File: src/rtl/gshare_ongorucu.sv
// gshare_ongorucu: gshare direction predictor with branch/JAL target
// computation for an RV32I fetch stage.
//  - Prediction is combinational from the current PHT and speculative GHR.
//  - The speculative GHR shifts at fetch for B-type instructions.
//  - The architectural GHR shifts at resolve.
//  - A mispredict rebuilds the speculative GHR from the architectural one.
// Optional feature: define GSHARE_ISTATISTIK_EN to add the saturating
// update/mispredict counters toplam_o and yanlis_o.
module gshare_ongorucu #(
  parameter int IDX_W = 6,
  parameter int GHR_W = 6,
  parameter int CTR_W = 2
) (
  input  logic              clk_i,
  input  logic              rst_ni,
  input  logic [31:0]       ps_i,
  input  logic [31:0]       buyruk_i,
  input  logic              getir_gecerli_i,
  output logic [31:0]       atlanan_ps_o,
  output logic              atlanan_gecerli_o,
  output logic [GHR_W-1:0]  tahmin_gg_o,
  input  logic              guncelle_gecerli_i,
  input  logic              guncelle_atladi_i,
  input  logic [31:0]       guncelle_ps_i,
  input  logic [GHR_W-1:0]  guncelle_gg_i,
  input  logic              guncelle_yanlis_i
`ifdef GSHARE_ISTATISTIK_EN
  ,
  output logic [31:0]       toplam_o,
  output logic [31:0]       yanlis_o
`endif
);

  localparam int DEPTH = 1 << IDX_W;
  localparam logic [CTR_W-1:0] CTR_INIT = CTR_W'((1 << (CTR_W - 1)) - 1);
  localparam logic [CTR_W-1:0] CTR_MAX  = {CTR_W{1'b1}};
  localparam logic [6:0] OP_BRANCH = 7'b1100011;
  localparam logic [6:0] OP_JAL    = 7'b1101111;

  logic [CTR_W-1:0] pht_reg [DEPTH];
  logic [GHR_W-1:0] spec_ghr_reg;
  logic [GHR_W-1:0] spec_ghr_next;
  logic [GHR_W-1:0] arch_ghr_reg;
  logic [GHR_W-1:0] arch_ghr_next;

  logic             is_branch;
  logic             is_jal;
  logic [IDX_W-1:0] pred_idx;
  logic             pht_taken;
  logic [31:0]      imm_b;
  logic [31:0]      imm_j;

  logic [IDX_W-1:0] upd_idx;
  logic [CTR_W-1:0] upd_ctr;
  logic [CTR_W-1:0] upd_ctr_next;

  // Only the index bits of the resolve PC feed the PHT.
  logic unused_ps_bits;
  assign unused_ps_bits = ^{guncelle_ps_i[31:IDX_W+2], guncelle_ps_i[1:0]};

  assign is_branch = (buyruk_i[6:0] == OP_BRANCH);
  assign is_jal    = (buyruk_i[6:0] == OP_JAL);
  assign pred_idx  = ps_i[IDX_W+1:2] ^ IDX_W'(spec_ghr_reg);
  // Read-before-write: the PHT register is read as it stands before this edge.
  assign pht_taken = pht_reg[pred_idx][CTR_W-1];
  assign imm_b = {{19{buyruk_i[31]}}, buyruk_i[31], buyruk_i[7],
                  buyruk_i[30:25], buyruk_i[11:8], 1'b0};
  assign imm_j = {{11{buyruk_i[31]}}, buyruk_i[31], buyruk_i[19:12],
                  buyruk_i[20], buyruk_i[30:21], 1'b0};
  assign tahmin_gg_o = spec_ghr_reg;

  // Combinational prediction; outputs are forced low while reset is held
  // because JAL would otherwise predict taken from an all-reset state.
  always_comb begin
    atlanan_gecerli_o = 1'b0;
    atlanan_ps_o      = 32'd0;
    if (rst_ni) begin
      if (is_jal) begin
        atlanan_gecerli_o = 1'b1;
        atlanan_ps_o      = ps_i + imm_j;
      end else if (is_branch && pht_taken) begin
        atlanan_gecerli_o = 1'b1;
        atlanan_ps_o      = ps_i + imm_b;
      end
    end
  end

  assign upd_idx = guncelle_ps_i[IDX_W+1:2] ^ IDX_W'(guncelle_gg_i);
  assign upd_ctr = pht_reg[upd_idx];

  // Saturating counter step for the entry being resolved.
  always_comb begin
    upd_ctr_next = upd_ctr;
    if (guncelle_atladi_i) begin
      if (upd_ctr != CTR_MAX) upd_ctr_next = upd_ctr + 1'b1;
    end else begin
      if (upd_ctr != '0) upd_ctr_next = upd_ctr - 1'b1;
    end
  end

  // History next-state: fetch shift first, mispredict repair overrides it.
  always_comb begin
    arch_ghr_next = {arch_ghr_reg[GHR_W-2:0], guncelle_atladi_i};
    spec_ghr_next = spec_ghr_reg;
    if (getir_gecerli_i && is_branch)
      spec_ghr_next = {spec_ghr_reg[GHR_W-2:0], pht_taken};
    if (guncelle_gecerli_i && guncelle_yanlis_i)
      spec_ghr_next = arch_ghr_next;
  end

  // History registers.
  always_ff @(posedge clk_i or negedge rst_ni) begin
    if (!rst_ni) begin
      spec_ghr_reg <= '0;
      arch_ghr_reg <= '0;
    end else begin
      spec_ghr_reg <= spec_ghr_next;
      if (guncelle_gecerli_i) arch_ghr_reg <= arch_ghr_next;
    end
  end

  // Pattern history table; every entry resets to weakly not-taken.
  always_ff @(posedge clk_i or negedge rst_ni) begin
    if (!rst_ni) begin
      for (int i = 0; i < DEPTH; i++) pht_reg[i] <= CTR_INIT;
    end else if (guncelle_gecerli_i) begin
      pht_reg[upd_idx] <= upd_ctr_next;
    end
  end

`ifdef GSHARE_ISTATISTIK_EN
  logic [31:0] toplam_reg;
  logic [31:0] yanlis_reg;

  // Saturating resolve / mispredict counters.
  always_ff @(posedge clk_i or negedge rst_ni) begin
    if (!rst_ni) begin
      toplam_reg <= '0;
      yanlis_reg <= '0;
    end else if (guncelle_gecerli_i) begin
      if (toplam_reg != 32'hFFFF_FFFF) toplam_reg <= toplam_reg + 32'd1;
      if (guncelle_yanlis_i && (yanlis_reg != 32'hFFFF_FFFF))
        yanlis_reg <= yanlis_reg + 32'd1;
    end
  end

  assign toplam_o = toplam_reg;
  assign yanlis_o = yanlis_reg;
`endif

endmodule

File: config.mk
export PLATFORM = asap7
export DESIGN_NAME = gshare_ongorucu
export DESIGN_NICKNAME = d
export VERILOG_FILES = /design/src/rtl/gshare_ongorucu.sv
export SDC_FILE = /design/constraint.sdc
export NUM_CORES = 1
export LEC_CHECK = 0
export ABC_AREA = 1
export ABC_CLOCK_PERIOD_IN_PS = 509
export BUFFER_PORTS_ARGS = -buffer_cell BUFx2_ASAP7_75t_R
export CORE_ASPECT_RATIO = 1.75
export CORE_MARGIN = 1
export CORE_UTILIZATION = 38
export CORNER = WC
export DETAILED_ROUTE_END_ITERATION = 6
export PLACE_DENSITY = 0.7
export RECOVER_POWER = 50
export SLEW_MARGIN = 15
export SYNTH_ARGS = -nofsm -noshare
export SYNTH_HDL_FRONTEND = slang
export SYNTH_SLANG_ARGS = --single-unit
File: constraint.sdc
# times in ps, capacitances in fF
create_clock -name clk_i -period 509 [get_ports clk_i]
set_input_delay 50.9 -clock clk_i [delete_from_list [all_inputs] [get_ports clk_i]]
set_output_delay 50.9 -clock clk_i [all_outputs]
set_load 0.5 [all_outputs]
; After elaboration in Yosys (flattened, before gate mapping)
; Cells that the tools add are included.
[totals]
mem_bits_ro = 0
n_memories = 0
ff_bits = 139
latch_bits = 0
in_bits = 108
output_inout_bits = 39
ramBits = 0
[op_classes]
n_mul = 0
eq_ne = 3
n_addsub = 4
div_mod_pow = 0
bitwise_logic = 4
order_cmp = 3
muxes = 20
n_reduce_logical = 6
shifts = 0
[op_table]
columns = cell, n
row1 = bitwise mux 128 bit, 1
row2 = two-way mux 32 bit, 3
row3 = adder 32 bit, 2
row4 = binary-select mux 2 bit (select 6 bit), 2
row5 = two-way mux 2 bit, 8
row6 = equality test 7 bit (second input constant), 2
row7 = greater-or-equal comparator 7 bit (second input constant), 2
row8 = NOT 6 -> 7 bit, 2
row9 = demux 2 bit (select 6 bit), 1
row10 = two-way mux 6 bit, 2
row11 = bitwise XOR 6 bit, 2
row12 = < comparator 7 x 1 -> 1 bit (second input constant), 1
row13 = logical AND 1 bit, 4
row14 = nonzero test 2 bit, 2
row15 = two-way mux 1 bit, 3
row16 = adder 2 x 1 -> 2 bit (second input constant), 1
row17 = inequality test 2 bit (second input constant), 1
row18 = subtractor 2 x 1 -> 2 bit (second input constant), 1

; Logic depth before layout (Yosys ltp)
; Gate-level depths: netlist of the first run.
[logic_depth]
depth_word = 9
mapped_depth = 14
depth_no_buf = 13

; Least setup slack after synthesis of the first run
; Ideal clock, no wire load.
[synth_path]
path_type = register to output
from = reg spec_ghr_reg[1], in the netlist tahmin_gg_o[1]
to = out atlanan_ps_o[17]
t_arrival_ps = 498.9
path_slack_ps = -40.8
path_stages_with_launch = 13
path_buffers = 2
t_required_ps = 458.1
cell_sequence = DFFASRHQNx1 > XOR2x2 > BUFx6f > OAI21x1 > AOI21x1 > NOR2x1 > OAI21x1 > AOI21x1 > OAI21x1 > AOI21x1 > BUFx3 > NAND2x1 > AOI21x1
[synth_via]
elab_chain_cells = 9
[synth_lines]
columns = item, line
row1 = start: declaration, 41  ; logic [GHR_W-1:0] spec_ghr_reg;
row2 = start signal: assignment, 117  ; spec_ghr_reg <= spec_ghr_next;
row3 = bitwise XOR 6 bit, 63  ; assign pred_idx = ps_i[IDX_W+1:2] ^ IDX_W'(spec_ghr_reg);
row4 = NOT 6 -> 7 bit (not written as such), 65  ; assign pht_taken = pht_reg[pred_idx][CTR_W-1];
row5 = binary-select mux 2 bit (select 6 bit), 65
row6 = two-way mux 2 bit (not written as such) (2 in a row), 65
row7 = logical AND 1 bit, 81  ; end else if (is_branch && pht_taken) begin
row8 = two-way mux 32 bit, 81
row9 = two-way mux 32 bit, 78  ; if (is_jal) begin
row10 = two-way mux 32 bit, 77  ; if (rst_ni) begin
row11 = end: declaration, 19  ; output logic [31:0] atlanan_ps_o,
; Every way passes these cells. The select of a mux whose other input is x is not followed.

; Worst setup path after layout of the first run
[layout_path]
from = reg spec_ghr_reg[0], in the netlist tahmin_gg_o[0]
to = out atlanan_ps_o[31]
; Same word-level chain as after synthesis.

==> results of run 1 <==
[critical path, delay by kind of cell, from the launching register on]
family,cells,cell delay (ps)
compound gates,7,155
xor+xnor,1,71
buf+inv,5,181
flops,1,98
simple gates,2,48
[power by group through the flow]
stage	sequential (mW)	combinational (mW)	clock [mW]
2_1_floorplan	0.411	0.559	0
3_3_place_gp	0.421	0.696	0
3_5_place_dp	0.421	0.705	0
4_1_cts	0.418	0.782	0.332
5_1_grt	0.424	0.850	0.340
6_report	0.419	0.816	0.330
[logic make-up after synthesis]
logic type | count (synthesis)
AND/OR/NAND/NOR | 626
other | 1
AO/OA/AOI/OAI | 586
buffers and inverters | 339
XOR/XNOR | 74
adder cells (fa/ha/maj) | 4
flip-flops | 139
[metrics by stage]
step	instance area [um^2]	TNS [ps]	setup slack (ps)
5_1_grt	260	-13356	-246
4_1_cts	257	-8914	-218
3_5_place_dp	242	-14027	-101
3_3_place_gp	242	-12973	-92.1
2_1_floorplan	211	-927	-34.1
6_report	260	-10188	-224
[path summary, 6_finish.rpt]
check,start,end,cells after the start
max in group asynchronous,rst_ni,pht_reg[44],3
min in group asynchronous,rst_ni,pht_reg[7],3
max reg2reg,pht_reg[85],pht_reg[122],14
min reg2reg,pht_reg[72],pht_reg[72],3
max,tahmin_gg_o[0],atlanan_ps_o[31],15
min,guncelle_gecerli_i,arch_ghr_reg[3],2
[per-layer routing]
metal,up-vias,GRT usage [%]
M1,6563,-
M2,9371,19.7
M3,937,26.8
M4,123,2.07
M5,2,3.07
M6,0,0
M7,-,0
[cells in the mapped netlist, types with 11 or more instances]
cell and number:
INVx1 274, NOR2x1 269, AOI21x1 258, AND2x2 177
DFFASRHQNx1 139, OAI21x1 139, AO21x1 109, NAND2x1 108
XOR2x2 55, OA21x2 54, AND3x1 41, BUFx2 30
XNOR2x2 19, BUFx6f 15, BUFx3 14, OR3x1 12
AOI211x1 11
[layout make-up]
type	instances	area [um^2]
Sequential cell	139	52.7
Fill cell	2685	274
Timing Repair Buffer	426	40.8
Clock inverter	11	1.21
Tap cell	226	6.59
Multi-Input combinational cell	1290	135
Tie cell	139	6.08
Clock buffer	21	5.99
Inverter	275	12.1
[timing repair]
| item | 4_1_cts | 5_1_grt |
|---|---|---|
| endpoints found under the setup margin | 134 | 161 |
| gates resized for setup | 97 | 67 |
| setup buffers | 19 | 5 |
| cloned | 18 | 5 |
| pin swaps | 10 | 15 |
| hold buffers | 5 | 0 |
| hold endpoints to repair | 22 | 0 |
==> impl_results.md, run 1 <==
* Post-synthesis compound-gate area fraction at a little under a third
* Routed Antenna Nets at 0
* Total grt overflow at 0
* Reg2Reg Setup Slack at -45 ps
* # diodes at 0
* Clk pwr share at 21.1%
* Crit Path Class: reg2out
* Htree depth at 4
* CP Data Required Time at 458 ps
* Status: finished with violations
* Synth area leader: DFFASRHQNx1
* Net Sw Power at approximately 0.62 mW
* GRT Util Overall at 10.8%
* Post-layout util at 48.7%
* Xor/xnor share of the synthesized area at 5.80%
* Port bufs at 120
* Sw frac at 39.8%
* Syn avg cell area at between 0.1 and 0.15 um^2
* Max-cap violations at 0
* Synth Cell Area at 205 um^2
* Actual slew at the worst max-slew pin at 239 ps
* Simple-Gate Fraction of Synth Area at 27.2%
* Cell Int Power at 0.939 mW
* Wire per inst at 2.27 um
* Slowest cell on crit path: DFFASRHQNx1
* Nature of the critical path startpoint: flop
* Boundary Pins at 147
* FFs w/ async S/R, synth at 100%
* M3 WL at 3370 um
* Share of layout cells above drive strength 1 at 34.0%
* Die height at 32.7 um
* CP Max Fanout at 8
* CP arrival at 682 ps
* Die X at 19.5 um
* Adder-Cell Fraction of Synth Area at 0.328%
* Final Max Tran Viols at 0
* Unrepaired setup endpoints after global routing: yes
* Synth warn at 1
* Sink Count at 139
* Period utilisation layout at 144%
* Register area share after synthesis at between 20% and 30%
* Final setup skew at 11.7 ps
* Max FFs per register at 128
* Leading cell type in the layout, fill and taps excluded: BUFx2
* Fin Hold WS at roughly 18 ps
* Final net count at 2398
* Total power at 1.56 mW
* Syn Inst Count at 1769
* Routability-driven placement congestion ratio at 0.613
* Lkg Pwr at 2910 nW
* DR vias/cell at ~6.7
* DRC Markers at 0
* Largest family of logic cells by synthesized area: compound AO/OA/AOI/OAI gates
* Final wirelength at 5740 um
* Yosys reg bits at 139
* First-pass GRT wire length at 8580 um
* CTS tree: done
* TritonRoute pass-1 iters at 4
* Failing checks: setup timing
* Combinational share of power at between 50 and 60%
* DP HPWL at ~4600 um
* Relative slew margins at 25.3%
* Sequential power share at between 20% and 30%
* Synth top area share at 25.8%
* Clock transition at the registers of the reported paths at 20 ps
* Root buffer cell: BUFx8
* Final Hold Fails at 0
* Syn-to-layout area delta at 27.2%
* Final setup vio count at 161
* Max Buffers Root-to-Sink at 2
* DRT iter0 DRCs at around 190
* Core Region at ~530 um^2
* Synth unique cells at 31
* Min-delay worst type: in2reg
* Synth Flop Type: DFFASRHQNx1
* Largest net degree at the start of global routing at 48
* Row cnt at ~110
* Worst skew pair latency at approximately 120 ps
* Tmin final at 733 ps
* Number of global-route vias before repair at 16099
* Final Instance Count excl. Fillers at 2527
* Crit path capture type: primary output
* CP cell instances: XOR2x2 > BUFx6f > BUFx6f > OAI21x1 > AOI21x1 > NOR2x1 > OAI21x1 > AOI21x1 > OAI21x1 > AOI21x1 > BUFx6f > BUFx12f > NAND3x1 > AOI21x1 > BUFx3
* Power per standard cell area at 6010 nW/um^2
* M4 wire len at 485 um
* Placed Cells at 2447
* Most frequent cells in the layout: BUFx2 (280), INVx1 (270), NOR2x1 (268)
* Critical path's most frequent cell: AOI21x1
* Vias at 16996
* Top achievable clock speed at ~1400 MHz
* Slowest cell delay on critical path at 98 ps
* Die area at approximately 640 um^2
* Wl on M2 at 1680 um
* CTS Buf Count at 17
* Setup ws final at -224 ps
* VDD IR max at 2.85 mV
* Largest cells by area after synthesis: DFFASRHQNx1 (26%), AOI21x1 (15%), NOR2x1 (12%)
* Initial Utilization at 38.3%
Power figures use the tool's default switching activity.
==> run 2: changes to the inputs <==
Settings changed: ABC_CLOCK_PERIOD_IN_PS 509 to 920, BUFFER_PORTS_ARGS -buffer_cell BUFx2_ASAP7_75t_R to -buffer_cell BUFx4_ASAP7_75t_R, PLACE_DENSITY 0.7 to 0.68.
Clock period 509 ps to 920 ps, I/O delays scaled along.
==> impl_results.md, run 2 (same netlist as run 1, synthesis figures left out) <==
* Unrepaired setup endpoints after global routing: no
* CP arrival at 781 ps
* CP Data Required Time at 828 ps
* Combinational share of power at 45.8%
* Top Usage Layer GRT: M3
* Post-cts resize count at 0
* Port bufs at 120
* Top achievable clock speed at about 1100 MHz
* Largest net degree at the start of global routing at 67
* Final Instance Count excl. Fillers at 2251
* Row cnt at 113
* Final TNS setup at 0 ps
* CTS tree: done
* Crit Path Class: reg2out
* Final Hold Fails at 0
* Core Region at 534 um^2
* Leading cell type in the layout, fill and taps excluded: INVx1
* # diodes at 0
* Wl on M2 at 1680 um
* Die area at 639 um^2
* M4 GRT Util at 1.72%
* Setup ws final at 46.6 ps
* Status: finished with violations
* Post-DP Area at ~230 um^2
* Relative slew margins at -67.2%
* Pre-CTS WS at 111 ps
* Worst skew pair latency at around 120 ps
* Net Sw Power at between 0.3 and 0.4 mW
* Nature of the critical path startpoint: flop
* Final Instance Area at 233 um^2
* Failing checks: slew limit
* Hold Path Depth at 2
* TritonRoute pass-1 iters at 3
* Htree depth at 4
* Worst reg2reg path depth at 11
* Tmin final at roughly 870 ps
* Wire per inst at ~2.3 um
* Syn-to-layout area delta at 14.1%
* Sink Count at 139
* Number of global-route vias before repair at between 10000 and 15000
* Hold endpoint: arch_ghr_reg[0]
* Period utilisation layout at 94.9%
* Reg2Reg Setup Slack at approximately 310 ps
* Clk pwr share at approximately a quarter
* Root buffer cell: BUFx8
* Max-cap violations at 0
* GRT Util Overall at roughly a tenth
* Most frequent cells in the layout: INVx1 (273), NOR2x1 (269), AOI21x1 (258)
* Power per standard cell area at 3310 nW/um^2
* Die X at 19.5 um
* Grt M3 use at 23.7%
* Final Max Tran Viols at roughly 120
* GR Util M2 at 19.4%
* Actual slew at the worst max-slew pin at approximately 540 ps
* Total grt overflow at 0
* Clock transition at the registers of the reported paths at around 20 ps
* Reg-to-reg startpoint: pht_reg[85]
* Cell Int Power at 0.454 mW
* M3 WL at 2990 um
* Crit path capture type: primary output
* First-pass GRT wire length at around 7900 um
* Final setup vio count at 0
* Lkg Pwr at 2410 nW
* Min-delay worst type: in2reg
* DR vias/cell at ~6.9
* DP HPWL at roughly 4200 um
* Sequential power share at 29.9%
* Final setup skew at ~9.9 ps
* DRC Markers at 0
* Final net count at 2122
* HP Start: guncelle_atladi_i
* Initial Utilization at 38.3%
* Sw frac at approximately two fifths
* Die height at 32.7 um
* Vias at around 16000
* Share of layout cells above drive strength 1 at 24.5%
* Final wirelength at between 5000 and 6000 um
* Routability-driven placement congestion ratio at 0.607
* DRT iter0 DRCs at ~180
* CTS Buf Count at 17
* CP Max Fanout at 32
* Boundary Pins at 147
* Routed Antenna Nets at 0
* Reg2reg end: pht_reg[77]
* Max Buffers Root-to-Sink at 2
* VDD IR max at 1.53 mV
* Placed Cells at 2211
* Max FFs per register at between 100 and 150
* M4 wire len at 401 um
==> run 2: cell count changes in the layout (fill, tap and decap cells not counted), sizes merged <==
cell	change
CKINVDC	-1
BUF	-275
==> run 2: worst max path at each step <==
stage	slack, ps	to	startpoint
floorplan	311	atlanan_ps_o[17]	ps_i[3]
global placement	113	atlanan_ps_o[4]	ps_i[2]
detailed placement	111	atlanan_ps_o[4]	ps_i[2]
CTS	17	atlanan_ps_o[4]	tahmin_gg_o[0]
global route	23	atlanan_ps_o[4]	tahmin_gg_o[1]
finish	47	atlanan_ps_o[5]	tahmin_gg_o[1]
==> run 2: layout make-up <==
class	count	area [um^2]
tap	226	6.59
multi-input combinational	1290	134
timing repair buffer	150	15.0
clock buffer	22	6.30
sequential	139	52.7
fill	2742	300
inverter	275	12.1
clock inverter	10	0.948
tie	139	6.08
==> run 2: what timing repair did <==
item,CTS,global route
hold endpoints to repair,24,0
setup endpoints to repair,0,12
hold buffers,1,0
setup buffers,0,5
==> run 2: through the flow <==
stage | power [mW] | utilization (%) | hold slack [ps]
2_1_floorplan | 0.537 | - | 49.2
3_3_place_gp | 0.579 | 42.3 | 102
3_5_place_dp | 0.584 | 42.3 | 103
4_1_cts | 0.773 | 43.6 | 2.17
5_1_grt | 0.800 | 43.7 | 19.4
6_report | 0.771 | 43.7 | 24.3
==> run 2: power by group through the flow <==
stage	Combinational, mW	Sequential, mW	Clock, mW
5_1_grt	0.372	0.234	0.194
3_3_place_gp	0.346	0.232	0
6_report	0.353	0.231	0.187
3_5_place_dp	0.351	0.233	0
2_1_floorplan	0.309	0.228	0
4_1_cts	0.352	0.231	0.189
==> run 2: critical path: stages (launching register included) <==
cell         delay [ps]
DFFASRHQNx1         116
XOR2x2              110
BUFx2                71
OAI21x1              26
AOI21x1              24
NOR2x1               21
OAI21x1              22
AOI21x1              21
OAI21x1              31
AOI21x1              22
BUFx6f               57
NAND2x1              37
AOI21x1              29
BUFx4                61
==> run 2: routing by layer <==
layer	vias up	part of all wire [%]
M1	6013	-
M2	8672	32
M3	749	57
M4	76	7.7
M5	0	3.1
M6	0	0
M7	-	0
==> run 3: changes to the inputs <==
Settings changed: ABC_AREA 1 to 0, CORE_MARGIN 1 to default, RECOVER_POWER 50 to default.
==> impl_results.md, run 3 <==
* Post-synth top cells: AND2x2 (216), DFFASRHQNx1 (139), NAND2x1 (130)
* Top achievable clock speed at 1110 MHz
* Max-cap violations at 0
* Total grt overflow at 0
* Die area at 587 um^2
* Die height at ~31 um
* Crit path capture type: primary output
* Largest family of logic cells by synthesized area: compound AO/OA/AOI/OAI gates
* Max Buffers Root-to-Sink at 2
* Relative slew margins at 18.9%
* Total power at 0.712 mW
* Final Hold Fails at 0
* Port bufs at 120
* # hold bufs at CTS at 0
* Yosys reg bits at 139
* Routability-driven placement congestion ratio at 0.573
* CP arrival at 807 ps
* DRC Markers at 0
* Vias at 14608
* Boundary Pins at 147
* Sink Count at between 100 and 150
* Wire per inst at 2.56 um
* Routed Antenna Nets at 0
* TritonRoute pass-1 iters at 4
* CP Data Required Time at 828 ps
* FFs w/ async S/R, synth at 100%
* Lkg Pwr at 2340 nW
* Crit Path Class: reg2out
* First-pass GRT wire length at 7360 um
* VDD IR max at 1.39 mV
* Register area share after synthesis at 28.2%
* Adder-Cell Fraction of Synth Area at 1.69%
* CTS tree: done
* Final setup vio count at 0
* Synth area leader: DFFASRHQNx1
* Slowest cell on crit path: DFFASRHQNx1
* # diodes at 0
* Final net count at 1794
* Actual slew at the worst max-slew pin at 260 ps
* CP Max Fanout at 24
* Synth unique cells at 39
* Synth warn at 1
* Worst skew pair latency at around 120 ps
* Largest cells by area after synthesis: DFFASRHQNx1 (28%), AND2x2 (10%), NAND2x1 (6.1%)
* Syn avg cell area at 0.127 um^2
* Min-delay worst type: in2reg
* Crit path max-delay family: compound AO/OA/AOI/OAI gates
* Leading cell type in the layout, fill and taps excluded: AND2x2
* Simple-Gate Fraction of Synth Area at 26.9%
* Slowest cell delay on critical path at 110 ps
* Xor/xnor share of the synthesized area at just under 10%
* Most frequent cells in the layout: AND2x2 (216), DFFASRHQNx1 (139), TIEHIx1 (139)
* Core Region at 487 um^2
* Period utilisation layout at between 90% and 100%
* Max FFs per register at 128
* Synth Cell Area at 187 um^2
* DR vias/cell at 7.64
* Post-synthesis compound-gate area fraction at between 20% and 30%
* Synth top area share at 28.2%
* CP Buf/Inv Count at 3
* DP HPWL at 3750 um
* Row cnt at 108
* Root buffer cell: BUFx8
* Largest net degree at the start of global routing at between 50 and 60
* Final wirelength at 4900 um
* Htree depth at 4
* Initial Utilization at 38.4%
* Tmin final at 899 ps
* Status: complete, no violations
* Power per standard cell area at 3320 nW/um^2
* Syn Inst Count at 1465
* Clock transition at the registers of the reported paths at 19 ps
* Placed Cells at 1874
* Synth Flop Type: DFFASRHQNx1
* CP cell instances: XNOR2x2 > BUFx10 > NAND2x1 > OA211x2 > OA21x2 > OR4x1 > AO31x2 > AND3x4 > BUFx3 > AO32x1 > OA22x2 > BUFx4
* Final Instance Count excl. Fillers at 1912
* Number of global-route vias before repair at ~14000
* Most common cell in the netlist: AND2x2
* Syn-to-layout area delta at 15.0%
* GRT Util Overall at about a tenth
* CTS Buf Count at 17
* Final Max Tran Viols at 0
* DRT iter0 DRCs at ~360
* Fin Hold WS at around 26 ps
* Share of layout cells above drive strength 1 at between 40% and 50%
* Die X at 18.8 um
* Final setup skew at approximately 12 ps
* Nature of the critical path startpoint: flop
## run 3: final cells by class
class / count / area (um^2)
Fill cell: 2432 / 272
Multi-Input combinational cell: 1146 / 123
Sequential cell: 139 / 52.7
Timing Repair Buffer: 167 / 16.6
Tap cell: 216 / 6.30
Tie cell: 139 / 6.08
Clock buffer: 22 / 6.04
Inverter: 74 / 3.24
Clock inverter: 9 / 0.758
## run 3: repair_timing
item,CTS,global route
endpoints found under the setup margin,21,5
setup buffers,3,3
resized for setup,1,4
pin swaps,2,1
cloned,1,0
## run 3: logic make-up after synthesis
kind of cell,after synthesis
AO/OA/AOI/OAI,450
XOR/XNOR,113
adder cells (fa/ha/maj),23
buffers and inverters,180
flip-flops,139
other,1
AND/OR/NAND/NOR,559
## run 3: routing by layer
| layer | track usage, % | wire [um] | vias up |
|---|---|---|---|
| M7 | 0 | 0 | - |
| M6 | 0 | 0 | 0 |
| M5 | 2.15 | 98 | 0 |
| M4 | 2.45 | 460 | 66 |
| M3 | 24.3 | 2820 | 849 |
| M2 | 19.2 | 1510 | 8219 |
| M1 | - | - | 5474 |
## run 3: power by group
part           internal [mW]  switching [mW]  leakage, nW
Combinational          0.147           0.134         1800
Clock                  0.112          0.0652          142
Sequential             0.210          0.0407          392
Total                  0.470           0.240         2340
## run 3: path summary, 6_finish.rpt
path                                    from               end  slack, ps  cells after the start
max reg2reg                     pht_reg[109]       pht_reg[73]        284                      9
max                           tahmin_gg_o[0]  atlanan_ps_o[27]         21                     12
min reg2reg                  arch_ghr_reg[4]    tahmin_gg_o[5]         84                      1
max in group asynchronous             rst_ni       pht_reg[90]        671                      2
min                        guncelle_atladi_i   arch_ghr_reg[0]         26                      2
min in group asynchronous             rst_ni       pht_reg[47]         61                      2
## run 3: metrics by stage
stage	util [%]	setup TNS [ps]	setup WS, ps	cell area [um^2]
after floorplan	-	0	203	193
after global placement	42.5	0	75.8	207
after detailed placement	42.5	0	74.9	207
after CTS	44.0	0	6.67	214
after global routing	44.1	-2.70	-1.75	215
final	44.1	0	20.7	215
